<file path="config.mk">
export PLATFORM = ihp-sg13g2
export DESIGN_NAME = cube_state_uart_tx
export DESIGN_NICKNAME = d
export VERILOG_FILES = /design/src/rtl/cube_pkg.sv /design/src/rtl/uart_tx_byte.sv /design/src/rtl/cube_state_uart_tx.sv
export SDC_FILE = /design/constraint.sdc
export NUM_CORES = 1
export LEC_CHECK = 0
export ABC_CLOCK_PERIOD_IN_PS = 2300
export BUFFER_PORTS_ARGS = -buffer_cell sg13g2_buf_1
export CAP_MARGIN = 30
export CORE_ASPECT_RATIO = 2
export CORE_MARGIN = 25
export CORE_UTILIZATION = 60
export DETAILED_ROUTE_END_ITERATION = 8
export GPL_TIMING_DRIVEN = 0
export PLACE_DENSITY_LB_ADDON = 0.08
export SKIP_CTS_REPAIR_TIMING = 1
export SYNTH_ARGS = -nofsm -noshare
export SYNTH_HDL_FRONTEND = slang
export SYNTH_SLANG_ARGS = --single-unit
export TNS_END_PERCENT = 1
</file>
<file path="constraint.sdc">
create_clock -name clk -period 2.3 [get_ports clk]
set_input_delay 0.23 -clock clk [delete_from_list [all_inputs] [get_ports clk]]
set_output_delay 0.23 -clock clk [all_outputs]
set_load 0.005 [all_outputs]
</file>
<file path="src/rtl/cube_pkg.sv">
// Shared cube definitions: sticker layout, frame characters, FSM state types.
// Latency: n/a (types, constants and pure functions only).
// Backpressure: n/a.
package cube_pkg;

    localparam int NUM_STICKERS = 48;
    localparam int COLOUR_W     = 3;
    localparam int STATE_W      = NUM_STICKERS * COLOUR_W;

    // Frame: 'S', 48 sticker digits, CR, LF.
    localparam int FRAME_LEN = 51;
    localparam int LAST_BYTE = FRAME_LEN - 1;

    localparam logic [7:0] SOF_CHAR   = 8'h53;
    localparam logic [7:0] CR_CHAR    = 8'h0D;
    localparam logic [7:0] LF_CHAR    = 8'h0A;
    localparam logic [7:0] ASCII_ZERO = 8'h30;

    typedef logic [COLOUR_W-1:0] colour_t;

    typedef enum logic [1:0] {
        FR_IDLE = 2'd0,
        FR_SEND = 2'd1
    } frame_state_t;

    typedef enum logic [1:0] {
        TX_IDLE  = 2'd0,
        TX_START = 2'd1,
        TX_DATA  = 2'd2,
        TX_STOP  = 2'd3
    } tx_state_t;

    // Sticker 0 lives in the MSBs of the packed state.
    function automatic colour_t sticker(input logic [STATE_W-1:0] state,
                                       input logic [5:0]          idx);
        logic [7:0] lsb;
        lsb = 8'((NUM_STICKERS - 1 - int'(idx)) * COLOUR_W);
        return state[lsb +: COLOUR_W];
    endfunction

    // Byte idx of the outgoing frame, built from a snapshot of the state.
    function automatic logic [7:0] frame_byte(input logic [STATE_W-1:0] snap,
                                             input logic [5:0]          idx);
        logic [7:0] b;
        b = LF_CHAR;
        if (idx == 6'd0) begin
            b = SOF_CHAR;
        end else if (idx <= 6'd48) begin
            b = ASCII_ZERO + {5'd0, sticker(snap, idx - 6'd1)};
        end else if (idx == 6'd49) begin
            b = CR_CHAR;
        end
        return b;
    endfunction

endpackage

</file>
<file path="src/rtl/uart_tx_byte.sv">
// 8N1 LSB-first UART byte serializer, each bit held CLKS_PER_BIT cycles.
// Latency: accepted byte's start bit appears on tx the cycle after the handshake.
// Backpressure: byte_rdy high when idle or in the final cycle of a stop bit, so back-to-back bytes are gapless.
//
// Ports: clk, reset (sync, active high), flush (sync abort to idle),
//        byte_vld/byte_rdy/byte_dat (byte input handshake), tx (serial line, idle high).
module uart_tx_byte
    import cube_pkg::*;
#(
    parameter int CLKS_PER_BIT = 434
) (
    input  logic       clk,
    input  logic       reset,
    input  logic       flush,
    input  logic       byte_vld,
    input  logic [7:0] byte_dat,
    output logic       byte_rdy,
    output logic       tx
);

    localparam int BAUD_W = (CLKS_PER_BIT > 1) ? $clog2(CLKS_PER_BIT) : 1;
    localparam logic [BAUD_W-1:0] BAUD_LAST = BAUD_W'(CLKS_PER_BIT - 1);

    tx_state_t         state;
    logic [BAUD_W-1:0] baud_cnt;
    logic [2:0]        bit_cnt;
    logic [7:0]        shreg;
    logic              last_tick;

    assign last_tick = (baud_cnt == BAUD_LAST);
    assign byte_rdy  = (state == TX_IDLE) || ((state == TX_STOP) && last_tick);

    always_ff @(posedge clk) begin
        if (reset || flush) begin
            state    <= TX_IDLE;
            tx       <= 1'b1;
            baud_cnt <= '0;
            bit_cnt  <= '0;
            shreg    <= '0;
        end else begin
            case (state)
                TX_IDLE: begin
                    if (byte_vld) begin
                        shreg    <= byte_dat;
                        baud_cnt <= '0;
                        tx       <= 1'b0;
                        state    <= TX_START;
                    end
                end
                TX_START: begin
                    if (last_tick) begin
                        baud_cnt <= '0;
                        bit_cnt  <= '0;
                        tx       <= shreg[0];
                        state    <= TX_DATA;
                    end else begin
                        baud_cnt <= baud_cnt + 1'b1;
                    end
                end
                TX_DATA: begin
                    if (last_tick) begin
                        baud_cnt <= '0;
                        if (bit_cnt == 3'd7) begin
                            tx    <= 1'b1;
                            state <= TX_STOP;
                        end else begin
                            bit_cnt <= bit_cnt + 3'd1;
                            shreg   <= {1'b0, shreg[7:1]};
                            tx      <= shreg[1];
                        end
                    end else begin
                        baud_cnt <= baud_cnt + 1'b1;
                    end
                end
                TX_STOP: begin
                    if (last_tick) begin
                        baud_cnt <= '0;
                        // Next byte loads on the stop bit's last edge: no idle gap.
                        if (byte_vld) begin
                            shreg <= byte_dat;
                            tx    <= 1'b0;
                            state <= TX_START;
                        end else begin
                            tx    <= 1'b1;
                            state <= TX_IDLE;
                        end
                    end else begin
                        baud_cnt <= baud_cnt + 1'b1;
                    end
                end
                default: begin
                    tx    <= 1'b1;
                    state <= TX_IDLE;
                end
            endcase
        end
    end

endmodule

</file>
<file path="src/rtl/cube_state_uart_tx.sv">
// Snapshots the 144-bit cube state on send_req and streams "S" + 48 digits + CR LF over UART 8N1.
// Latency: start bit of byte 0 on tx the cycle after send_req is accepted; done 510*CLKS_PER_BIT cycles later.
// Backpressure: send_req ignored (not queued) while a frame is in flight; accepted again on the done cycle.
//
// Ports: clk, reset (sync, active high), send_req (1-cycle request), cube_state (packed stickers),
//        tx (UART line, idle high), busy (frame in progress), done (1-cycle completion pulse).
module cube_state_uart_tx
    import cube_pkg::*;
#(
    parameter int CLKS_PER_BIT = 434
) (
    input  logic               clk,
    input  logic               reset,
    input  logic               send_req,
    input  logic [STATE_W-1:0] cube_state,
    output logic               tx,
    output logic               busy,
    output logic               done
);

    frame_state_t       fstate;
    logic [5:0]         byte_idx;   // byte currently held by the serializer
    logic [STATE_W-1:0] snap;

    logic       accept;
    logic       in_send;
    logic       bad_idx;
    logic       flush;
    logic [5:0] sel_idx;
    logic       byte_vld;
    logic       byte_rdy;
    logic [7:0] byte_dat;

    assign accept  = (fstate == FR_IDLE) && send_req;
    assign in_send = (fstate == FR_SEND);
    assign bad_idx = (byte_idx > 6'(LAST_BYTE));

    // The load step is folded into the handshake edge: on accept the mux
    // presents byte 0 directly, otherwise it presents the byte after the one
    // being shifted, which the serializer takes on its stop bit's last cycle.
    always_comb begin
        sel_idx  = in_send ? (byte_idx + 6'd1) : 6'd0;
        byte_vld = accept || (in_send && (byte_idx < 6'(LAST_BYTE)));
        byte_dat = frame_byte(snap, sel_idx);
        flush    = ((fstate != FR_IDLE) && (fstate != FR_SEND)) || (in_send && bad_idx);
    end

    uart_tx_byte #(
        .CLKS_PER_BIT(CLKS_PER_BIT)
    ) u_ser (
        .clk      (clk),
        .reset    (reset),
        .flush    (flush),
        .byte_vld (byte_vld),
        .byte_dat (byte_dat),
        .byte_rdy (byte_rdy),
        .tx       (tx)
    );

    always_ff @(posedge clk) begin
        if (reset) begin
            fstate   <= FR_IDLE;
            byte_idx <= '0;
            snap     <= '0;
            busy     <= 1'b0;
            done     <= 1'b0;
        end else begin
            done <= 1'b0;
            case (fstate)
                FR_IDLE: begin
                    if (send_req) begin
                        snap     <= cube_state;
                        byte_idx <= '0;
                        busy     <= 1'b1;
                        fstate   <= FR_SEND;
                    end
                end
                FR_SEND: begin
                    if (bad_idx) begin
                        byte_idx <= '0;
                        busy     <= 1'b0;
                        fstate   <= FR_IDLE;
                    end else if (byte_rdy) begin
                        // byte_rdy here marks the last cycle of the current stop bit.
                        if (byte_idx == 6'(LAST_BYTE)) begin
                            busy   <= 1'b0;
                            done   <= 1'b1;
                            fstate <= FR_IDLE;
                        end else begin
                            byte_idx <= byte_idx + 6'd1;
                        end
                    end
                end
                default: begin
                    byte_idx <= '0;
                    busy     <= 1'b0;
                    fstate   <= FR_IDLE;
                end
            endcase
        end
    end

endmodule

</file>
==> metrics.yaml, run 1 <==
synthesis:
  yosys_register_bits: 174
  synth-compound-area-share_pct: 20.78
  syn_area_um2: 21680
  synthCells: 1567
  muxShareOfSynthArea_pct: 6.060
  synthDistinctLibCells: 37
  synth_common_cells: "nand2_1, a21oi_1, dfrbpq_1"
  postSynthAreaPerCell_um2: 13.83
  yosys.area.top_type: "dfrbpq_1"
  synthFlopType: "dfrbpq_1"
  synth_xor_area_share_pct: 0.8705
  yosysMostFrequentCell: "nand2_1"
  synth_area_leaders: "dfrbpq_1, nand2_1, a21oi_1"
  yosys_warnings: 1
  yosysSeqAreaShare_pct: 39.32
  synth_top_cell_area_share_pct: 39.32
  synthSimpleGateAreaFrac_pct: 25.23
  synth_comb_area_leader: "simple AND/OR/NAND/NOR gates"
sta:
  period_minus_slack_ps: 2365
  fin_crit_sh_pct: 102.8
  skew_ps: 10.50
  final_hold_viol_count: 0
  rsz0062_at_grt: "true"
  tightestPinTransition_ps: 399.2
  relSlewSlack_pct: 84.08
  drv_fanout: 1
  drv_slew: 0
  max_freq_mhz: 422.8
  fin_ws_ps: -65.12
  whs_ps: 19.94
  setup_viol: 2
floorplanning:
  die_w_um: 184.4
  start_util_pct: 61.18
  core.rowCount: 70
  fp.coreArea_um2: 35440
  io_pins: 150
  die_h_um: 318.8
  taps: 0
  dieArea_um2: 58790
min_path:
  hp-class: "in2reg"
  hold_start: "cube_state[105]"
layout:
  final_util_pct: 78.82
  area.growth.synth_to_final_pct: 28.84
  fin_cells: 2137
  nNetsFinal: 2272
  drive_gt1_share_pct: 9.406
  diodes: 0
  fill_cells: 1529
pwr:
  p_leak_nw: 650.6
  vdd_ir_drop_max_mv: 16.70
  clock_power_share_pct: 35.6
  p_int_mw: 6.866
  seqPwrFrac_pct: 50.4
  combinationalPowerShare_pct: 14.0
  p_per_area_nw_per_um2: 312.9
  p_sw_share_pct: 21.43
  p_sw_mw: 1.873
critical_path:
  cpPeakStageDelay_ps: 200
  crit_arrival_ps: 2620
  crit_type: "reg2reg"
  r2r_start: "byte_idx[0]"
  startpoint: "byte_idx[0]"
  path_cells: "buf_8 > buf_2 > nand2b_1 > buf_2 > buf_8 > buf_4 > buf_4 > buf_2 > buf_4 > nand3_1 > nand3_1 > nor4_1 > nor4_2 > nand3b_1 > a221oi_1 > nand2b_1"
  cp-start-kind: "register"
  slowest_stage: "dfrbpq_1"
  endpoint_kind: "register"
  required_ps: 2560
  worstPathMaxFanout: 8
placement:
  gp_congestion: 0.6651
  placedCellCount: 2012
  io_buffers: 148
  place.detailed.hpwl_um: 60020
run_status:
  status: "finished, violations left"
  violations: "max-fanout violations, negative setup slack"
clock_network:
  cts_tree: "done"
  clk_pin_slew_ps: 30
  clk_latency_ps: 380
  cts_buffers: 49
  cts_num_sinks: 174
  h-tree-depth: 5
  clock-root-buffer: "buf_8"
  ctsLongestPathBuffers: 3
global_route:
  antenna_found_initial: 0
  grt_use_total_pct: 16.42
  grt_overflow: 0
  grt_pass1_vias: 13330
  grt_first_pass_wirelength_um: 104600
  grt_max_degree: 17
run:
  max_cap_viol_count: 0
drt:
  vias: 15060
  routed_wl_um: 75320
  highest_layer: "Metal5"
  ant_nets: 0
  post-route-drc-count: 0
  drtIter0Drc: 2311
  dr.pass1.iters: 8
  wl_metal3_um: 24960
  wl_metal2_um: 31420
  viasPerCell: 7.047
  wl_per_cell_um: 35.24
  wl_metal4_um: 17240
state kept, by name, summed over array words and instances (netlist names):
name / count
u_ser.state: 2
u_ser.bit_cnt: 3
u_ser.tx: 1
snap: 144
u_ser.baud_cnt: 9
byte_idx: 6
busy: 1
u_ser.shreg: 7
done: 1
metrics by stage:
stage / setup WS [ps] / power (mW) / setup TNS [ps] / area [um^2]
after floorplan: 690.0 / 5.023 / 0 / 22930
after global placement: 27.08 / 5.351 / 0 / 24010
after detailed placement: -1029 / 5.463 / -111190 / 24910
after CTS: -1085 / 8.557 / -116510 / 26490
after global routing: -38.33 / 8.952 / -50.27 / 27930
final: -65.12 / 8.740 / -85.37 / 27930
routing by layer:
layer	track usage (%)	vias to the layer above
Metal3	19.58	1468
Metal2	38.83	6672
Metal4	10.42	374
Metal5	0	-
Metal1	-	6546
worst max-delay path, delay by kind of cell, from the launching register on:
kind,cells,cell delay (ps)
DFF,1,200
and+or+nand+nor,7,790
buffers and inverters,8,1050
AOI/OAI and AO/OA,1,190
final cells by class:
type                            instances  area (um^2)  share of cell area [%]
Inverter                               55        299.4                   1.072
Clock inverter                         14        76.20                  0.2728
Tie cell                              174         1263                   4.521
Multi-Input combinational cell       1191        11550                   41.34
Buffer                                146         1428                   5.112
Timing Repair Buffer                  334         3290                   11.78
Sequential cell                       174         8524                   30.52
Clock buffer                           49         1504                   5.385
path summary, 6_finish.rpt:
kind | endpoint | slack, ps | cells past startpoint
max | u_ser.shreg[2] | -70 | 16
min | snap[105] | 20 | 3
max reg2reg | u_ser.shreg[2] | -70 | 16
min reg2reg | u_ser.shreg[3] | 300 | 2
kinds of logic (layout without fill, tap and decap cells):
| group | Yosys count | after routing |
|---|---|---|
| buf+inv | 201 | 598 |
| other cells | 1 | 174 |
| mux | 57 | 57 |
| flops | 174 | 174 |
| simple gates | 675 | 675 |
| compound gates | 446 | 446 |
| xor+xnor | 13 | 13 |
cells in the final DEF (no fill, tap or decap), types with 6 or more instances in the layout:
cell type        n
dfrbpq_1       174
nand3b_1        15
nor3_1          30
nand3_1         46
nand4_1         10
tiehi          174
or2_1            6
nor2_1          75
buf_16          18
xnor2_1          8
buf_8           50
a21oi_1        206
nor2b_1         15
o21ai_1        112
inv_1           69
buf_4           39
nand2_1        387
buf_1          297
buf_2           74
a22oi_1         54
nor4_1          11
a221oi_1        54
mux2_1          43
and2_1          20
a21o_1          16
mux4_1          14
nand2b_1        30
dlygate4sd3_1   51
power by group through the flow:
stage               clock network, mW  registers (mW)  logic [mW]
finish                           3.12            4.40        1.22
global route                     3.27            4.41        1.28
CTS                              3.12            4.40        1.04
detailed placement                  0            4.43        1.03
global placement                    0            4.42       0.926
floorplan                           0            4.37       0.650
Power figures use the tool's default switching activity.
==> inputs of run 2 (changes only) <==
--- a/config.mk
+++ b/config.mk
@@ -5,6 +5,7 @@
 export SDC_FILE = /design/constraint.sdc
 export NUM_CORES = 1
 export LEC_CHECK = 0
+export ABC_AREA = 1
 export ABC_CLOCK_PERIOD_IN_PS = 2300
 export BUFFER_PORTS_ARGS = -buffer_cell sg13g2_buf_1
 export CAP_MARGIN = 30
==> run 2 against run 1 <==
Against the previous run: the run still ends with max-fanout violations, negative setup slack unresolved; global-route usage down 0.72 points; critical path depth grew 4; register-to-register slack about the same; hold slack better by 29 ps; via count is 5.4% lower; clock power barely moved; sequential share of layout area rose by 1.3 points; largest cell class unchanged.
==> metrics.yaml, run 2 <==
run_status:
  status: "finished, violations left"
  violations: "max-fanout violations, negative setup slack"
pwr:
  p_per_area_nw_per_um2: 384.4
  vdd_ir_drop_max_mv: 17.51
  p_sw_share_pct: 27.57
  p_sw_mw: 2.844
  combinationalPowerShare_pct: 25.1
  clock_power_share_pct: 30.3
  seqPwrFrac_pct: 44.6
  p_leak_nw: 675.3
  p_total_mw: 10.31
  p_int_mw: 7.470
floorplanning:
  die_h_um: 316.3
  start_util_pct: 60.71
  core.rowCount: 70
  io_pins: 150
  dieArea_um2: 57940
  taps: 0
  die_w_um: 183.2
  fp.coreArea_um2: 35050
sta:
  relSlewSlack_pct: 84.91
  drv_slew: 0
  skew_ps: 10.47
  tightestPinTransition_ps: 378.4
  setup_tns_ps: -81.42
  period_minus_slack_ps: 2350
  rsz0062_at_grt: "true"
  final_hold_viol_count: 0
  drv_fanout: 1
  fin_ws_ps: -50.46
  setup_viol: 3
  max_freq_mhz: 425.4
  fin_crit_sh_pct: 102.2
critical_path:
  required_ps: 2550
  worstPathMaxFanout: 8
  cpPeakStageDelay_ps: 230
  cp-start-kind: "register"
  worstRegToRegCells: 20
  rrSetupSlack_ps: -50
  endpoint_kind: "register"
  timing.rr.end: "u_ser.shreg[0]"
  slowest_stage: "dfrbpq_2"
  path_cells: "buf_16 > buf_8 > nand2_2 > nor2_1 > buf_4 > buf_2 > buf_4 > buf_4 > buf_2 > buf_4 > nand2_1 > nand3_1 > nand3_1 > nand3_1 > nand3_1 > nand3_1 > nand3_1 > nand2_1 > nand2_1 > a21oi_1"
  cp_common_cell: "nand3_1"
  r2r_start: "busy"
  crit_arrival_ps: 2600
  crit_type: "reg2reg"
placement:
  dpl-instance-area_um2: 24470
  placedCellCount: 2152
  gp_congestion: 0.6129
  io_buffers: 148
  place.detailed.hpwl_um: 55990
clock_network:
  cts_buffers: 49
  h-tree-depth: 5
  clk_pin_slew_ps: 30
  cts_tree: "done"
  cts_num_sinks: 174
  clock-root-buffer: "buf_8"
  clk_latency_ps: 380
  ctsLongestPathBuffers: 3
drt:
  vias: 14250
  wl_metal2_um: 30890
  post-route-drc-count: 0
  ant_nets: 0
  routed_wl_um: 69870
  viasPerCell: 6.386
  wl_per_cell_um: 31.32
  dr.pass1.iters: 5
  drtIter0Drc: 1544
  wl_metal3_um: 23610
  wl_metal4_um: 15140
layout:
  fin_cells: 2231
  fill_cells: 1663
  nNetsFinal: 2366
  drive_gt1_share_pct: 9.458
  reg_top3: "snap (144), u_ser.baud_cnt (9), u_ser.shreg (7)"
  top_register: "snap"
  area.growth.synth_to_final_pct: 26.10
  largest_register_ffs: 144
  final_util_pct: 76.55
  diodes: 0
  post-route-cell-area_um2: 26840
  final_cell_mix: "nand2_1, buf_1, o21ai_1, inv_1, a21oi_1"
  layout_commonest_cell: "nand2_1"
run:
  max_cap_viol_count: 0
synthesis:
  yosys_warnings: 1
  synth_common_cells: "nand2_1, o21ai_1, a21oi_1"
  yosysSeqAreaShare_pct: 40.06
  synthCells: 1712
  syn_area_um2: 21280
  synthFlopType: "dfrbpq_1"
  synth_area_leaders: "dfrbpq_1, nand2_1, o21ai_1"
  yosys.area.top_type: "dfrbpq_1"
  yosys_register_bits: 174
  synthDistinctLibCells: 31
  yosysMostFrequentCell: "nand2_1"
  postSynthAreaPerCell_um2: 12.43
  synth_top_cell_area_share_pct: 40.06
global_route:
  top_usage_layer: "Metal2"
  grt_max_degree: 17
  grt_first_pass_wirelength_um: 98060
  antenna_found_initial: 0
  grt_overflow: 0
  grtUsagemetal2_pct: 40.34
  grt_use_total_pct: 15.70
  grtUsagemetal4_pct: 7.525
  grt_pass1_vias: 12920
  use_metal3_pct: 18.46
min_path:
  hp-class: "in2reg"
  min_to: "snap[57]"
  hold_start: "cube_state[57]"
  hold_depth: 3
[run 2: cell types whose count changed in the layout (fill, tap and decap cells not counted), moves of 43 or more]
cell and delta:
dlygate4sd3_1 -51, a221oi_1 -51, nand3_1 +95, o21ai_1 +149, mux2_1 -43, inv_1 +132
[run 2: worst max-delay path by stage]
stage / cells after the start / endpoint / start / slack (ps)
floorplan: 18 / u_ser.shreg[2] / busy / 650
global placement: 18 / u_ser.shreg[1] / busy / 70
detailed placement: 22 / u_ser.shreg[1] / busy / -950
CTS: 20 / u_ser.shreg[2] / busy / -1000
global route: 24 / u_ser.shreg[0] / busy / -100
finish: 20 / u_ser.shreg[0] / busy / -50
[run 2: final cells by class]
type / instances / area (um^2) / share of cell area (%)
Buffer: 124 / 1435 / 5.348
Clock buffer: 49 / 1504 / 5.605
Clock inverter: 14 / 76.20 / 0.2840
Inverter: 195 / 1101 / 4.104
Multi-Input combinational cell: 1217 / 10360 / 38.60
Sequential cell: 174 / 8526 / 31.77
Tie cell: 174 / 1263 / 4.706
Timing Repair Buffer: 284 / 2571 / 9.581
[run 2: logic make-up after synthesis]
logic type                count (synthesis)  share of synthesized area (%)
AOI/OAI and AO/OA                       491                          21.40
xor gates and xnor gates                  7                         0.4775
buffers and inverters                   320                          11.37
DFF                                     174                          40.06
other                                     1                        0.03411
and+or+nand+nor                         719                          26.65
[run 2: critical path, delay by kind of cell, from the launching register on]
family          cells  cell delay, ps
buf+inv             8             980
flops               1             230
compound gates      1              70
simple gates       11             960
[run 2: metrics by stage]
stage | setup slack (ps) | hold WS, ps
3_3_place_gp | 69.09 | 284.4
3_5_place_dp | -950.4 | 285.9
6_report | -50.46 | 49.25
5_1_grt | -101.3 | 0.06348
2_1_floorplan | 654.7 | 266.6
4_1_cts | -998.2 | 7.614
[run 2: power by group through the flow]
stage	sequential, mW	clock (mW)	combinational (mW)
floorplan	4.57	0	1.46
global placement	4.62	0	2.05
detailed placement	4.63	0	2.26
CTS	4.60	3.12	2.28
global route	4.62	3.28	2.76
finish	4.60	3.13	2.59
[run 2: layer usage]
metal / up-vias / share of wire (%)
Metal1: 6606 / -
Metal2: 6291 / 44
Metal3: 1287 / 34
Metal4: 64 / 22
Metal5: - / 0.33
==> inputs of run 3 (changes only) <==
--- a/config.mk
+++ b/config.mk
@@ -9,7 +9,6 @@
 export ABC_CLOCK_PERIOD_IN_PS = 2300
 export BUFFER_PORTS_ARGS = -buffer_cell sg13g2_buf_1
 export CAP_MARGIN = 30
-export CORE_ASPECT_RATIO = 2
 export CORE_MARGIN = 25
 export CORE_UTILIZATION = 60
 export DETAILED_ROUTE_END_ITERATION = 8
==> constraint.sdc (replaced) <==
create_clock -name clk -period 2.3 [get_ports clk]
set_input_delay 0.46 -clock clk [delete_from_list [all_inputs] [get_ports clk]]
set_output_delay 0.46 -clock clk [all_outputs]
set_load 0.005 [all_outputs]
==> run 3 against run 2 <==
Against the previous run: the run ends with max-fanout violations unresolved; utilization rose by 1.5 points; routed wire length decreased by 6.6%; worst setup slack improved by 61 ps; critical path depth is 3 higher; sequential power is essentially flat; die area decreased by 2.0%; clock power is essentially flat; largest power group unchanged; global-route usage fell by 1.1 points; design area is 1.1% higher; hold slack gained 240 ps; fmax rose by 2.7%; via count is 2.0% lower.
==> metrics.yaml, run 3 (synthesized netlist as in run 2, its figures left out) <==
run_status:
  status: "finished, violations left"
  violations: "max-fanout violations"
layout:
  fill_cells: 1610
  post-route-cell-area_um2: 27130
  layout_commonest_cell: "nand2_1"
  diodes: 0
  final_cell_mix: "nand2_1, buf_1, o21ai_1, inv_1, a21oi_1"
  reg_top3: "snap (144), u_ser.baud_cnt (9), u_ser.shreg (7)"
  top_register: "snap"
  drive_gt1_share_pct: 9.660
  largest_register_ffs: 144
  area.growth.synth_to_final_pct: 27.47
  nNetsFinal: 2371
sta:
  setup_tns_ps: 0
  drv_slew: 0
  final_hold_viol_count: 0
  skew_ps: 4.035
  fin_crit_sh_pct: 99.55
  period_minus_slack_ps: 2290
  tightestPinTransition_ps: 424.0
  max_freq_mhz: 436.7
  setup_viol: 0
  relSlewSlack_pct: 83.09
  drv_fanout: 1
floorplanning:
  core.rowCount: 49
  taps: 0
  die_h_um: 238.3
  die_w_um: 238.3
  start_util_pct: 61.22
  dieArea_um2: 56800
  io_pins: 150
  fp.coreArea_um2: 34760
run:
  max_cap_viol_count: 0
global_route:
  grt_max_degree: 17
  grt_use_total_pct: 14.55
  antenna_found_initial: 0
  grt_pass1_vias: 12890
  grt_overflow: 0
  grt_first_pass_wirelength_um: 94880
pwr:
  p_per_area_nw_per_um2: 379.2
  p_leak_nw: 645.4
  vdd_ir_drop_max_mv: 18.81
drt:
  vias: 13970
  ant_nets: 0
  highest_layer: "Metal5"
  drtIter0Drc: 1455
  wl_metal3_um: 27010
  wl_metal2_um: 28860
  dr.pass1.iters: 5
  routed_wl_um: 65230
  wl_metal4_um: 8737
  wl_per_cell_um: 29.17
  viasPerCell: 6.248
  post-route-drc-count: 0
critical_path:
  crit_type: "reg2reg"
  worstRegToRegCells: 23
  worstPathMaxFanout: 8
  crit_arrival_ps: 2540
  cp-start-kind: "register"
  endpoint_kind: "register"
  required_ps: 2550
clock_network:
  ctsLongestPathBuffers: 3
  clk_pin_slew_ps: 30
  cts_buffers: 49
  clock-root-buffer: "buf_8"
  cts_tree: "done"
  clk_latency_ps: 380
  h-tree-depth: 5
  cts_num_sinks: 174
placement:
  gp_congestion: 0.5874
  io_buffers: 148
  dpl-instance-area_um2: 24490
  place.detailed.hpwl_um: 51310
min_path:
  hold_depth: 3
  hp-class: "in2reg"
==> run 3: report_power, final <==
part | switching, mW | internal [mW] | total, mW
clock network | 1.03 | 2.08 | 3.11
logic | 1.61 | 0.969 | 2.58
registers | 0.130 | 4.46 | 4.59
total | 2.77 | 7.51 | 10.3
==> run 3: worst paths after layout <==
check / from / end / slack, ps
setup / recovery: busy / u_ser.shreg[1] / 10
hold / removal: cube_state[59] / snap[59] / 290
setup reg to reg: busy / u_ser.shreg[1] / 10
hold reg to reg: u_ser.tx / u_ser.tx / 290
==> run 3: critical path: stages, from the launching register on <==
cell      delay [ps]
dfrbpq_2         240
buf_16           100
buf_16            70
nand3_1           90
nand2_2           60
buf_8             90
buf_16            80
nand2_1           70
buf_4            100
buf_8             90
nand2_2           40
buf_8             90
buf_4            110
buf_8             80
buf_4            110
nand4_1          160
nand3_1           70
nand3_1          120
nand2_1           70
nand3_1           90
nand3_1          100
nand2_2           80
nand2_2           40
a21oi_2           50
==> run 3: final cells by class <==
cell class                 count  area, um^2  area share [%]
buffer                       125        1499           5.525
clock buffer                  49        1504           5.545
clock inverter                14       76.20          0.2809
inverter                     195        1109           4.087
multi-input combinational   1217       10360           38.20
sequential                   174        8526           31.43
tie                          174        1263           4.655
timing repair buffer         288        2787           10.27
==> run 3: layer usage <==
layer	vias up	GRT usage, %
Metal5	-	0.1503
Metal1	6625	-
Metal2	6240	34.50
Metal3	1038	22.17
Metal4	67	2.964
==> run 3: stage by stage <==
stage	std cells	hold slack [ps]	worst slack, ps	total power [mW]	util [%]
after floorplan	1885	266.6	654.7	6.037	-
after global placement	2033	278.9	97.57	6.634	67.92
after detailed placement	2154	283.1	-902.1	6.821	70.45
after CTS	2217	252.9	-920.6	9.941	74.99
after global routing	2236	256.2	-64.32	10.64	78.04
final	2236	286.4	10.31	10.29	78.04
